<file path="src/rtl/bin2bcd_seq_if.sv">
// Start/result handshake between board control logic and the binary-to-BCD converter.
interface bin2bcd_seq_if #(
  parameter int unsigned W      = 8,
  parameter int unsigned DIGITS = 3
);
  logic                  start;
  logic [W-1:0]          bin;
  logic                  busy;
  logic                  done;
  logic [4*DIGITS-1:0]   bcd;
  logic                  overflow;

  modport master (
    output start, bin,
    input  busy, done, bcd, overflow
  );

  modport slave (
    input  start, bin,
    output busy, done, bcd, overflow
  );
endinterface

</file>
<file path="src/rtl/bin2bcd_seq.sv">
// Sequential double-dabble binary-to-BCD converter, one input bit per clock.
// Out-of-range results are flagged and every digit is forced to 4'hF so the display blanks.
module bin2bcd_seq #(
  parameter int unsigned W      = 8,
  parameter int unsigned DIGITS = 3
) (
  input logic           clk,
  input logic           rst,
  bin2bcd_seq_if.slave  bus
);

  localparam int unsigned CntW = (W > 1) ? $clog2(W) : 1;
  localparam int unsigned DW   = 4 * DIGITS;

  typedef enum logic [1:0] {StIdle, StShift, StDone} state_e;

  state_e          state_q, state_d;
  logic [W-1:0]    sh_q, sh_d;
  logic [DW-1:0]   dig_q, dig_d;
  logic            sticky_q, sticky_d;
  logic [CntW-1:0] cnt_q, cnt_d;
  logic [DW-1:0]   bcd_q, bcd_d;
  logic            ovf_q, ovf_d;
  logic            done_q, done_d;
  logic [DW-1:0]   adj;

  // Add-3 correction per digit; no carry crosses a digit boundary.
  always_comb begin
    adj = dig_q;
    for (int i = 0; i < int'(DIGITS); i++) begin
      if (dig_q[4*i +: 4] >= 4'd5) begin
        adj[4*i +: 4] = dig_q[4*i +: 4] + 4'd3;
      end
    end
  end

  always_comb begin
    state_d  = state_q;
    sh_d     = sh_q;
    dig_d    = dig_q;
    sticky_d = sticky_q;
    cnt_d    = cnt_q;
    bcd_d    = bcd_q;
    ovf_d    = ovf_q;
    done_d   = 1'b0;
    unique case (state_q)
      StIdle: begin
        if (bus.start) begin
          sh_d     = bus.bin;
          dig_d    = '0;
          sticky_d = 1'b0;
          cnt_d    = '0;
          state_d  = StShift;
        end
      end
      StShift: begin
        dig_d    = {adj[DW-2:0], sh_q[W-1]};
        sh_d     = sh_q << 1;
        sticky_d = sticky_q | adj[DW-1];
        cnt_d    = cnt_q + 1'b1;
        if (cnt_q == CntW'(W - 1)) begin
          state_d = StDone;
        end
      end
      StDone: begin
        bcd_d   = sticky_q ? '1 : dig_q;
        ovf_d   = sticky_q;
        done_d  = 1'b1;
        state_d = StIdle;
      end
      default: state_d = StIdle;
    endcase
  end

  always_ff @(posedge clk) begin
    if (rst) begin
      state_q  <= StIdle;
      sh_q     <= '0;
      dig_q    <= '0;
      sticky_q <= 1'b0;
      cnt_q    <= '0;
      bcd_q    <= '0;
      ovf_q    <= 1'b0;
      done_q   <= 1'b0;
    end else begin
      state_q  <= state_d;
      sh_q     <= sh_d;
      dig_q    <= dig_d;
      sticky_q <= sticky_d;
      cnt_q    <= cnt_d;
      bcd_q    <= bcd_d;
      ovf_q    <= ovf_d;
      done_q   <= done_d;
    end
  end

  assign bus.busy     = (state_q != StIdle);
  assign bus.done     = done_q;
  assign bus.bcd      = bcd_q;
  assign bus.overflow = ovf_q;

endmodule

</file>
<file path="src/flat_wrapper.sv">
// flat-port wrapper written by rule: the top's interface ports become plain ports
module bin2bcd_seq_flat 
#(
  parameter int unsigned W      = 8,
  parameter int unsigned DIGITS = 3
)
  (clk, rst, bus_start, bus_bin, bus_busy, bus_done, bus_bcd, bus_overflow);
  bin2bcd_seq_if #(.W(W), .DIGITS(DIGITS)) bus_i ();
  input logic clk;
  input logic rst;
  input wire logic [$bits(bus_i.start)-1:0] bus_start;
  input wire logic [$bits(bus_i.bin)-1:0] bus_bin;
  output wire logic [$bits(bus_i.busy)-1:0] bus_busy;
  output wire logic [$bits(bus_i.done)-1:0] bus_done;
  output wire logic [$bits(bus_i.bcd)-1:0] bus_bcd;
  output wire logic [$bits(bus_i.overflow)-1:0] bus_overflow;
  assign bus_i.start = bus_start;
  assign bus_i.bin = bus_bin;
  assign bus_busy = bus_i.busy;
  assign bus_done = bus_i.done;
  assign bus_bcd = bus_i.bcd;
  assign bus_overflow = bus_i.overflow;
  bin2bcd_seq #(.W(W), .DIGITS(DIGITS)) u_core (.clk(clk), .rst(rst), .bus(bus_i));
endmodule
</file>
<file path="config.mk">
export PLATFORM = ihp-sg13g2
export DESIGN_NAME = bin2bcd_seq_flat
export DESIGN_NICKNAME = d
export VERILOG_FILES = /design/src/rtl/bin2bcd_seq_if.sv /design/src/rtl/bin2bcd_seq.sv /design/src/flat_wrapper.sv
export SDC_FILE = /design/constraint.sdc
export NUM_CORES = 1
export LEC_CHECK = 0
export ABC_AREA = 0
export BUFFER_PORTS_ARGS = -buffer_cell sg13g2_buf_2
export CORE_MARGIN = 25
export CORE_UTILIZATION = 25
export DETAILED_ROUTE_END_ITERATION = 16
export SLEW_MARGIN = 40
export SYNTH_ARGS = -nofsm -noshare
export SYNTH_HDL_FRONTEND = slang
export SYNTH_SLANG_ARGS = --single-unit
</file>
<file path="constraint.sdc">
create_clock -name clk -period 1.2 [get_ports clk]
set_input_delay 0.24 -clock clk [delete_from_list [all_inputs] [get_ports clk]]
set_output_delay 0.24 -clock clk [all_outputs]
set_load 0.05 [all_outputs]
</file>
==> results.md, run 1 <==
* Synth-to-layout area growth at 18.21%
* CP arrival at roughly 0.8 ns
* Worst path required time at 0.96 ns
* Inserted Clock Buffers at 9
* Residual DRC at 0
* Sequential-to-total area share from yosys stat at 54.19%
* Worst-path clk slew at about 0.040 ns
* Setup slack after layout at around 0.15 ns
* Number of distinct library cells after synthesis at 28
* Max Transition Viols Final at 0
* I/O Buffers at 25
* GRT Total Usage at approximately 3.2%
* First-pass GRT wire length at approximately 10 mm
* LEAKAGE at 618.2 nW
* Initial DRC Count at a little over 80
* Clock power share at between 20% and 30%
* Core area at ~14000 um2
* Crit end category: output pin
* Post-synth top area share at a little over half
* Vias in the first global route at about 1600
* Sequential Power Share at between 70% and 80%
* N_diodes at 0
* WL/cell at about 22 um
* Clk_skew at 0.003550 ns
* Later-pin clock latency in the skew report at approximately 0.23 ns
* Main combinational cell family by area after synthesis: simple AND/OR/NAND/NOR gates
* Compound-gate portion of the synthesized area at under 10%
* Total Wirelength at between 6 and 7 mm
* CP cell instances: inv_2, nand2_1, buf_2
* Outcome: completed
* I/O pin count at 26
* Total number of vias at around 1600
* Fin util at between 30% and 40%
* Peak supply drop at roughly 6.6 mV
* Post-synthesis mux area share at around 3.7%
* DIE WIDTH at between 150 and 200 um
* Power Density at slightly below 600 nW/um2
* Simple-gate share of the synthesized area at 26.44%
* H-Tree Depth at 3
* Vias per cell at about 5.5
* CP Max Fanout at 8
* Fin crit share at 87.61%
* Post-synth top cells: dfrbpq_1 (40), nor2_1 (38), nor3_1 (31)
* Internal power at between 2 and 2.5 mW
* Final worst path period need at about 1.1 ns
* Fmax at between 900 and 1000 MHz
* Placed cell areas at 4140 um2
* Worst Tran Pin Value at 0.2584 ns
* P_sw at about 0.38 mW
* DP HPWL at just under 5 mm
* Delay-heaviest family, CP: flip-flops
* Largest net degree at the start of global routing at 9
* NumNets Final at between 300 and 400
* CP Class: flop to output pin
* Slew headroom at between 80 and 90%
* Clk sinks at 40
* Avg Cell Area, Syn at about 17 um2
* GP Congestion at slightly below 0.5
* CTS Root Buffer Type: buf_4
* Worst path slowest cell: dfrbpq_1
* Critical Path Max Stage Delay at around 0.26 ns
* Drt first pass iters at 4
* Detail Route Antenna Nets at 0
* Fin Setup TNS at 0 ns
* Number of setup buffers added after CTS at 0
* Initial antenna violation count at 0
* N_taps at 0
* Starting Density at 25.82%
* Max-fanout violation count at 0
* Worst min-delay path category: primary input to flop
* Cell area after synthesis at 3616 um2
* Die footprint at between 20000 and 30000 um2
* Max-cap violations at 0
* Synth warnings at 1
* Register bit count reported by yosys at 40
* Dominant cells by area after synthesis: dfrbpq_1 (54%), nor3_1 (7.8%), nor2_1 (7.6%)
* Final Hold Fails at 0
* Clock buffer depth at 2
* Number of core rows at 31
* CP Launch Type: flop
* Share of cells above drive strength 1 at 19.18%
* Comb power frac at 5.3%
* DP Worst Slack at 0.2020 ns
* Fin area at around 4300 um2
* Sw Ratio at 14.94%
* # setup viols final at 0
* Total congestion overflow at 0
* CP Buf/Inv Count at 2
* XOR/XNOR Fraction of Synth Area at under 10%
* Top-count cell post-synth: dfrbpq_1
* TritonCTS clock tree: done
* Die Y at 170.3 um
* Most used flip-flop cell after synthesis: dfrbpq_1
* Final total power at 2.540 mW
* Synth area leader: dfrbpq_1
* RSZ-0062 raised after global routing: false
* Mapped Cells at 214
-- final timing paths --
check                           slack, ns  cells past startpoint                             start                                to
worst min-delay path                 0.20                      2                               rst       u_core.sh_q[0]$_SDFFE_PP0P_
worst min register to register       0.30                      2  u_core.bus.overflow$_SDFFE_PP0P_  u_core.bus.overflow$_SDFFE_PP0P_
worst max register to register       0.18                      5    u_core.state_q[1]$_SDFFE_PP0P_      u_core.dig_q[7]$_SDFFE_PP0P_
worst max-delay path                 0.15                      3    u_core.state_q[1]$_SDFFE_PP0P_                          bus_busy
-- registers in the layout, summed over array words and instances, names as in the netlist --
signal,flops
u_core.state_q,2
u_core.bus.done,1
u_core.bus.bcd,12
u_core.cnt_q,3
u_core.bus.overflow,1
u_core.sticky_q,1
u_core.dig_q,12
u_core.sh_q,8
-- area by class of cell --
type | instances | area, um2
Multi-Input combinational cell | 156 | 1493
Inverter | 7 | 41.73
Tie cell | 40 | 290.3
Sequential cell | 40 | 1960
Timing Repair Buffer | 40 | 359.3
Clock buffer | 9 | 130.6
Fill cell | 967 | 9731
-- layer usage --
| layer | GRT usage [%] | up-vias | wire [um] |
|---|---|---|---|
| Metal1 | - | 882 | - |
| Metal4 | 0 | 0 | 86 |
| Metal5 | 0 | - | 0 |
| Metal3 | 4.933 | 17 | 2766 |
| Metal2 | 8.193 | 709 | 3512 |
-- cells by family (layout without fill, tap and decap cells) --
kind of cell	count (synthesis)	count (layout)
AO/OA/AOI/OAI	37	37
XOR/XNOR	3	3
buffers and inverters	17	56
flip-flops	40	40
multiplexers	7	7
other	1	40
AND/OR/NAND/NOR	109	109
-- per-stage QoR --
stage                     hold WS (ns)  instances
final                           0.1968        292
after floorplan                 0.2790        253
after global routing            0.1720        292
after global placement          0.2912        283
after CTS                       0.1808        292
after detailed placement        0.2900        283
-- worst reg2reg max path: stages (launching register included) --
cell      delay, ns
dfrbpq_1       0.24
nand2b_2       0.22
buf_2          0.18
nor2_2         0.12
nand3_1        0.10
nand2_1        0.05
-- power groups by stage --
stage	Sequential (mW)	Combinational [mW]	Clock (mW)
after floorplan	1.86	0.103	0
after CTS	1.84	0.133	0.584
after global routing	1.84	0.150	0.640
final	1.84	0.134	0.561
after global placement	1.87	0.131	0
after detailed placement	1.87	0.132	0
-- placed cells by master, fill, tap and decap left out, drive strengths merged, types with 7 or more instances in the layout --
| cell | netlist | layout |
|---|---|---|
| a21oi | 12 | 12 |
| a22oi | 7 | 7 |
| mux2 | 7 | 7 |
| nor2 | 42 | 42 |
| inv | 7 | 7 |
| buf | 10 | 49 |
| o21ai | 17 | 17 |
| tiehi | 1 | 40 |
| nand2 | 18 | 18 |
| nor3 | 33 | 33 |
| dfrbpq | 40 | 40 |
-- what timing repair did --
item                       CTS  global route
hold buffers                 0             0
gates resized for setup      0             2
setup endpoints to repair    0             1
No activity file was read; power rests on OpenSTA's default activity.
==> run 2: changes to the inputs <==
--- a/config.mk
+++ b/config.mk
@@ -9,6 +9,7 @@
 export BUFFER_PORTS_ARGS = -buffer_cell sg13g2_buf_2
 export CORE_MARGIN = 25
 export CORE_UTILIZATION = 25
+export CTS_BUF_LIST = sg13g2_buf_8
 export DETAILED_ROUTE_END_ITERATION = 16
 export SLEW_MARGIN = 40
 export SYNTH_ARGS = -nofsm -noshare
==> run 2 against run 1 <==
Effect of this change:
- first-iteration DRC count is 12% higher
- design area rose by 1.8%
- total power increased by 13%
- wire length up 0.30%
- sequential share of layout area is 0.82 points lower
- flip-flop and latch count did not move
- clock-buffer cell count unchanged
- die area is the same
- critical path type unchanged
- core utilization grew 0.56 points
- non-clock buffer count did not move
- highest routed layer unchanged
==> results.md, run 2 (synthesis gave the netlist of run 1 again) <==
* Detail Route Antenna Nets at 0
* Clk_skew at between 0.004 and 0.005 ns
* GP Congestion at 0.4852
* CP arrival at roughly 0.81 ns
* DIE WIDTH at roughly 170 um
* Worst min-delay path category: primary input to flop
* Gates resized, CTS repair at 0
* Synth-to-layout area growth at 20.37%
* Multi-input logic area at approximately 1500 um2
* CTS Hold Bufs at 0
* Total number of vias at about 1600
* Core area at ~14000 um2
* TritonCTS clock tree: done
* NumNets Final at 305
* CP Buf/Inv Count at 2
* Final Hold Fails at 0
* Starting Density at 25.82%
* Delay-heaviest family, CP: buffers and inverters
* Fin util at a little over 30%
* Crit end category: output pin
* Later-pin clock latency in the skew report at 0.17 ns
* Die footprint at a little under 30000 um2
* Fin area at about 4400 um2
* Largest net degree at the start of global routing at 9
* GRT Total Usage at about 3.2%
* Inserted Clock Buffers at 9
* Fmax at roughly 960 MHz
* Placed cell areas at 4140 um2
* WL/cell at roughly 22 um
* Outcome: completed
* LEAKAGE at around 620 nW
* I/O Buffers at 25
* Number of setup buffers added after CTS at 0
* # setup viols final at 0
* DP HPWL at between 4 and 5 mm
* Vias per cell at 5.582
* Residual DRC at 0
* Total congestion overflow at 0
* Post-Place Cells at between 200 and 300
* Fin Setup TNS at 0 ns
* Worst Tran Pin Value at ~0.26 ns
* Fin crit share at between 80% and 90%
* Post-route insts no fill at approximately 290
* Share of cells above drive strength 1 at a little under a fifth
* Number of core rows at 31
* Most frequent cells in the layout: dfrbpq_1 (40), tiehi (40), nor2_1 (38)
* First-pass GRT wire length at about 10 mm
* Clk sinks at 40
* Clock buffer depth at 2
* Max Transition Viols Final at 0
* Vias in the first global route at ~1600
* Register Area at 1960 um2
* Slew headroom at 89.44%
* FILL cells at about 960
* Critical Path Max Stage Delay at 0.22 ns
* Worst-path clk slew at 0.03 ns
* Die Y at roughly 170 um
* CP Class: flop to output pin
* Max-cap violations at 0
* Drt first pass iters at 4
* Final worst path period need at roughly 1.0 ns
* Total Wirelength at between 6 and 7 mm
* CTS Root Buffer Type: buf_8
* CP Max Fanout at 6
* CP Launch Type: flop
* Power Density at between 600 and 700 nW/um2
* Max-fanout violation count at 0
* H-Tree Depth at 3
* Initial antenna violation count at 0
* N_taps at 0
* N_diodes at 0
* I/O pin count at 26
* Final total power at around 2.9 mW
* CP cell instances: inv_1, nand2_1, buf_2
* RSZ-0062 raised after global routing: false
* Peak supply drop at ~7.1 mV
* Worst path required time at 0.96 ns
* Initial DRC Count at 93
* Worst path slowest cell: dfrbpq_1
[run 2: cell types whose count changed in the layout (fill, tap and decap cells not counted)]
| cell | before | now |
|---|---|---|
| inv_1 | 5 | 7 |
| buf_8 | 1 | 10 |
| buf_4 | 9 | 0 |
| inv_2 | 2 | 0 |
[run 2: power by group]
| group | internal [mW] | total, mW | switching, mW |
|---|---|---|---|
| clock | 0.550 | 0.891 | 0.341 |
| combinational | 0.0525 | 0.134 | 0.0813 |
| sequential | 1.84 | 1.85 | 0.0126 |
| total | 2.44 | 2.88 | 0.435 |
[run 2: worst reg2reg max path, stage delays in order (launching register included)]
cell,delay [ns]
dfrbpq_1,0.23
nand2b_2,0.22
buf_2,0.17
nor2_2,0.12
nand3_1,0.10
nand2_1,0.05
[run 2: through the flow]
step | setup slack, ns | hold WS [ns]
global placement | 0.2138 | 0.2912
floorplan | 0.2882 | 0.2790
global route | 0.06070 | 0.2470
detailed placement | 0.2020 | 0.2900
finish | 0.1549 | 0.2561
CTS | 0.1508 | 0.2438
[run 2: worst paths after layout]
path | startpoint | to | slack [ns] | cells after the start
max | u_core.state_q[0]$_SDFFE_PP0P_ | bus_busy | 0.15 | 3
min | bus_bin[7] | u_core.sh_q[7]$_SDFFE_PP0P_ | 0.26 | 3
max reg2reg | u_core.state_q[1]$_SDFFE_PP0P_ | u_core.dig_q[7]$_SDFFE_PP0P_ | 0.20 | 5
min reg2reg | u_core.bus.overflow$_SDFFE_PP0P_ | u_core.bus.overflow$_SDFFE_PP0P_ | 0.29 | 2
[run 2: routing by layer]
metal	track usage, %	share of wire, %	wire [um]
Metal5	0	0	0
Metal4	0	1.3	80
Metal3	4.921	44	2818
Metal2	8.099	55	3485
[run 2: final cells by class]
cell class                 instances  area share, %
multi-input combinational        156          34.31
inverter                           7         0.8754
clock buffer                       9          4.877
sequential                        40          45.02
tie                               40          6.669
timing repair buffer              40          8.253
==> run 3: changes to the inputs <==
--- a/config.mk
+++ b/config.mk
@@ -7,11 +7,15 @@
 export LEC_CHECK = 0
 export ABC_AREA = 0
 export BUFFER_PORTS_ARGS = -buffer_cell sg13g2_buf_2
+export CELL_PAD_IN_SITES_DETAIL_PLACEMENT = 2
+export CELL_PAD_IN_SITES_GLOBAL_PLACEMENT = 2
 export CORE_MARGIN = 25
 export CORE_UTILIZATION = 25
 export CTS_BUF_LIST = sg13g2_buf_8
 export DETAILED_ROUTE_END_ITERATION = 16
-export SLEW_MARGIN = 40
+export PLACE_DENSITY_LB_ADDON = 0.1
+export SKIP_LAST_GASP = 1
+export SLEW_MARGIN = 25
 export SYNTH_ARGS = -nofsm -noshare
 export SYNTH_HDL_FRONTEND = slang
 export SYNTH_SLANG_ARGS = --single-unit
==> run 3 against run 2 <==
Effect of this change:
- setup slack got worse by 0.0030 ns
- via count fell by 2.9%
- design area fell by 0.17%
- non-clock buffer count rose by 1
- total power rose by 0.88%
- register-to-register slack got worse by 0.02 ns
- wire length rose by 16%
- fmax fell by 0.29%
- final cell count rose by 0.34%
- largest cell class unchanged
- highest routed layer is now Metal3
==> results.md, run 3 (synthesis gave the netlist of run 1 again) <==
* Fin Setup TNS at 0 ns
* Residual DRC at 0
* RSZ-0062 raised after global routing: false
* Inserted Clock Buffers at 9
* Final Hold Fails at 0
* R2r worst-path depth at 5
* Clock power share at between 30% and 40%
* Total number of vias at ~1600
* Clock buffer depth at 2
* Share of cells above drive strength 1 at between 10% and 20%
* NumNets Final at between 300 and 400
* Worst setup path endpoint: bus_busy
* Fin crit share at 87.35%
* Max-cap violations at 0
* Total congestion overflow at 0
* Internal power at about 2.4 mW
* Max Transition Viols Final at 0
* Max-fanout violation count at 0
* GP Congestion at about 0.49
* Final worst path period need at 1.048 ns
* Vias per cell at about 5.4
* Peak supply drop at approximately 6.8 mV
* Drt first pass iters at 2
* GRT Total Usage at around 3.7%
* I/O pin count at 26
* Number of core rows at 31
* Worst Hold Launch: bus_bin[7]
* CP arrival at roughly 0.81 ns
* Initial DRC Count at between 40 and 50
* # setup viols final at 0
* TritonCTS clock tree: done
* Most frequent cells in the layout: dfrbpq_1 (40), tiehi (40), nor2_1 (38)
* Crit end category: output pin
* Total Wirelength at around 7.4 mm
* Synth-to-layout area growth at 20.17%
* N_diodes at 0
* Clk_skew at about 0.0032 ns
* DIE WIDTH at around 170 um
* Reg2reg start: u_core.state_q[1]$_SDFFE_PP0P_
* Initial antenna violation count at 0
* P_sw at 0.4589 mW
* Later-pin clock latency in the skew report at about 0.17 ns
* Outcome: completed
* Worst Tran Pin Value at 0.2721 ns
* Largest net degree at the start of global routing at 9
* N_taps at 0
* CTS Hold Bufs at 0
* Worst-path clk slew at roughly 0.030 ns
* First-pass GRT wire length at between 10 and 15 mm
* Clk sinks at 40
* Power Density at around 670 nW/um2
* Placed cell areas at between 4000 and 5000 um2
* Fmax at around 950 MHz
* Die footprint at 28990 um2
* I/O Buffers at 25
* Vias in the first global route at approximately 1800
* Fin area at ~4300 um2
* Comb power frac at 4.8%
* Starting Density at 25.82%
* Die Y at ~170 um
* LEAKAGE at between 600 and 700 nW
* Reg2reg setup slack at 0.18 ns
* Detail Route Antenna Nets at 0
* RR Endpoint: u_core.bus.bcd[5]$_SDFFE_PP0P_
* Worst min-delay path category: primary input to flop
* CP Max Fanout at 6
* H-Tree Depth at 3
* Sw Ratio at 15.82%
* Core area at 14010 um2
* CP Launch Type: flop
* CP Class: flop to output pin
* CP startpoint: u_core.state_q[0]$_SDFFE_PP0P_
* Slew headroom at about nine tenths
* FILL cells at between 1000 and 1500
* CTS Root Buffer Type: buf_8
* Sequential Power Share at about 64%
* DP HPWL at around 5.7 mm
* WL/cell at 25.17 um
* Worst path required time at 0.96 ns
[run 3: final cells by class]
type	count	area, um2	area share [%]
clock buffer	9	212.3	4.885
inverter	7	38.10	0.8768
timing repair buffer	41	352.0	8.100
tie	40	290.3	6.681
sequential	40	1960	45.09
multi-input combinational	156	1493	34.36
[run 3: how the worst min path moves through the flow]
stage | end | slack (ns) | cells past startpoint
finish | u_core.sh_q[7]$_SDFFE_PP0P_ | 0.28 | 3
global route | u_core.sh_q[7]$_SDFFE_PP0P_ | 0.29 | 3
CTS | u_core.sh_q[7]$_SDFFE_PP0P_ | 0.27 | 3
detailed placement | u_core.bus.overflow$_SDFFE_PP0P_ | 0.29 | 2
global placement | u_core.sh_q[1]$_SDFFE_PP0P_ | 0.30 | 2
floorplan | u_core.state_q[1]$_SDFFE_PP0P_ | 0.28 | 2
[run 3: repair_timing]
action,CTS,global route
setup endpoints to repair,0,4
gates resized for setup,0,1
endpoints found under the hold margin,0,0
setup buffers,0,2
[run 3: layer usage]
| metal | wire length [um] | GRT usage, % |
|---|---|---|
| Metal5 | 0 | 0 |
| Metal4 | 0 | 0 |
| Metal3 | 3653 | 6.542 |
| Metal2 | 3721 | 8.552 |
[run 3: power by group through the flow]
stage / clock (mW) / sequential [mW] / combinational (mW)
2_1_floorplan: 0 / 1.86 / 0.103
3_3_place_gp: 0 / 1.87 / 0.137
3_5_place_dp: 0 / 1.87 / 0.138
4_1_cts: 0.931 / 1.85 / 0.139
5_1_grt: 0.997 / 1.85 / 0.159
6_report: 0.911 / 1.85 / 0.139
[run 3: worst max-delay path, cell delays in order (launching register included)]
cell	delay, ns
dfrbpq_1	0.22
inv_1	0.14
nand2_1	0.11
buf_2	0.16
[run 3: per-stage QoR]
stage	power (mW)	hold WS (ns)	util, %	std cells	worst slack, ns
after floorplan	1.965	0.2790	-	253	0.2882
after global placement	2.004	0.2967	29.40	282	0.1041
after detailed placement	2.006	0.2942	29.40	282	0.08659
after CTS	2.922	0.2740	30.91	291	0.07650
after global routing	3.009	0.2854	31.03	293	0.01524
final	2.902	0.2801	31.03	293	0.1518
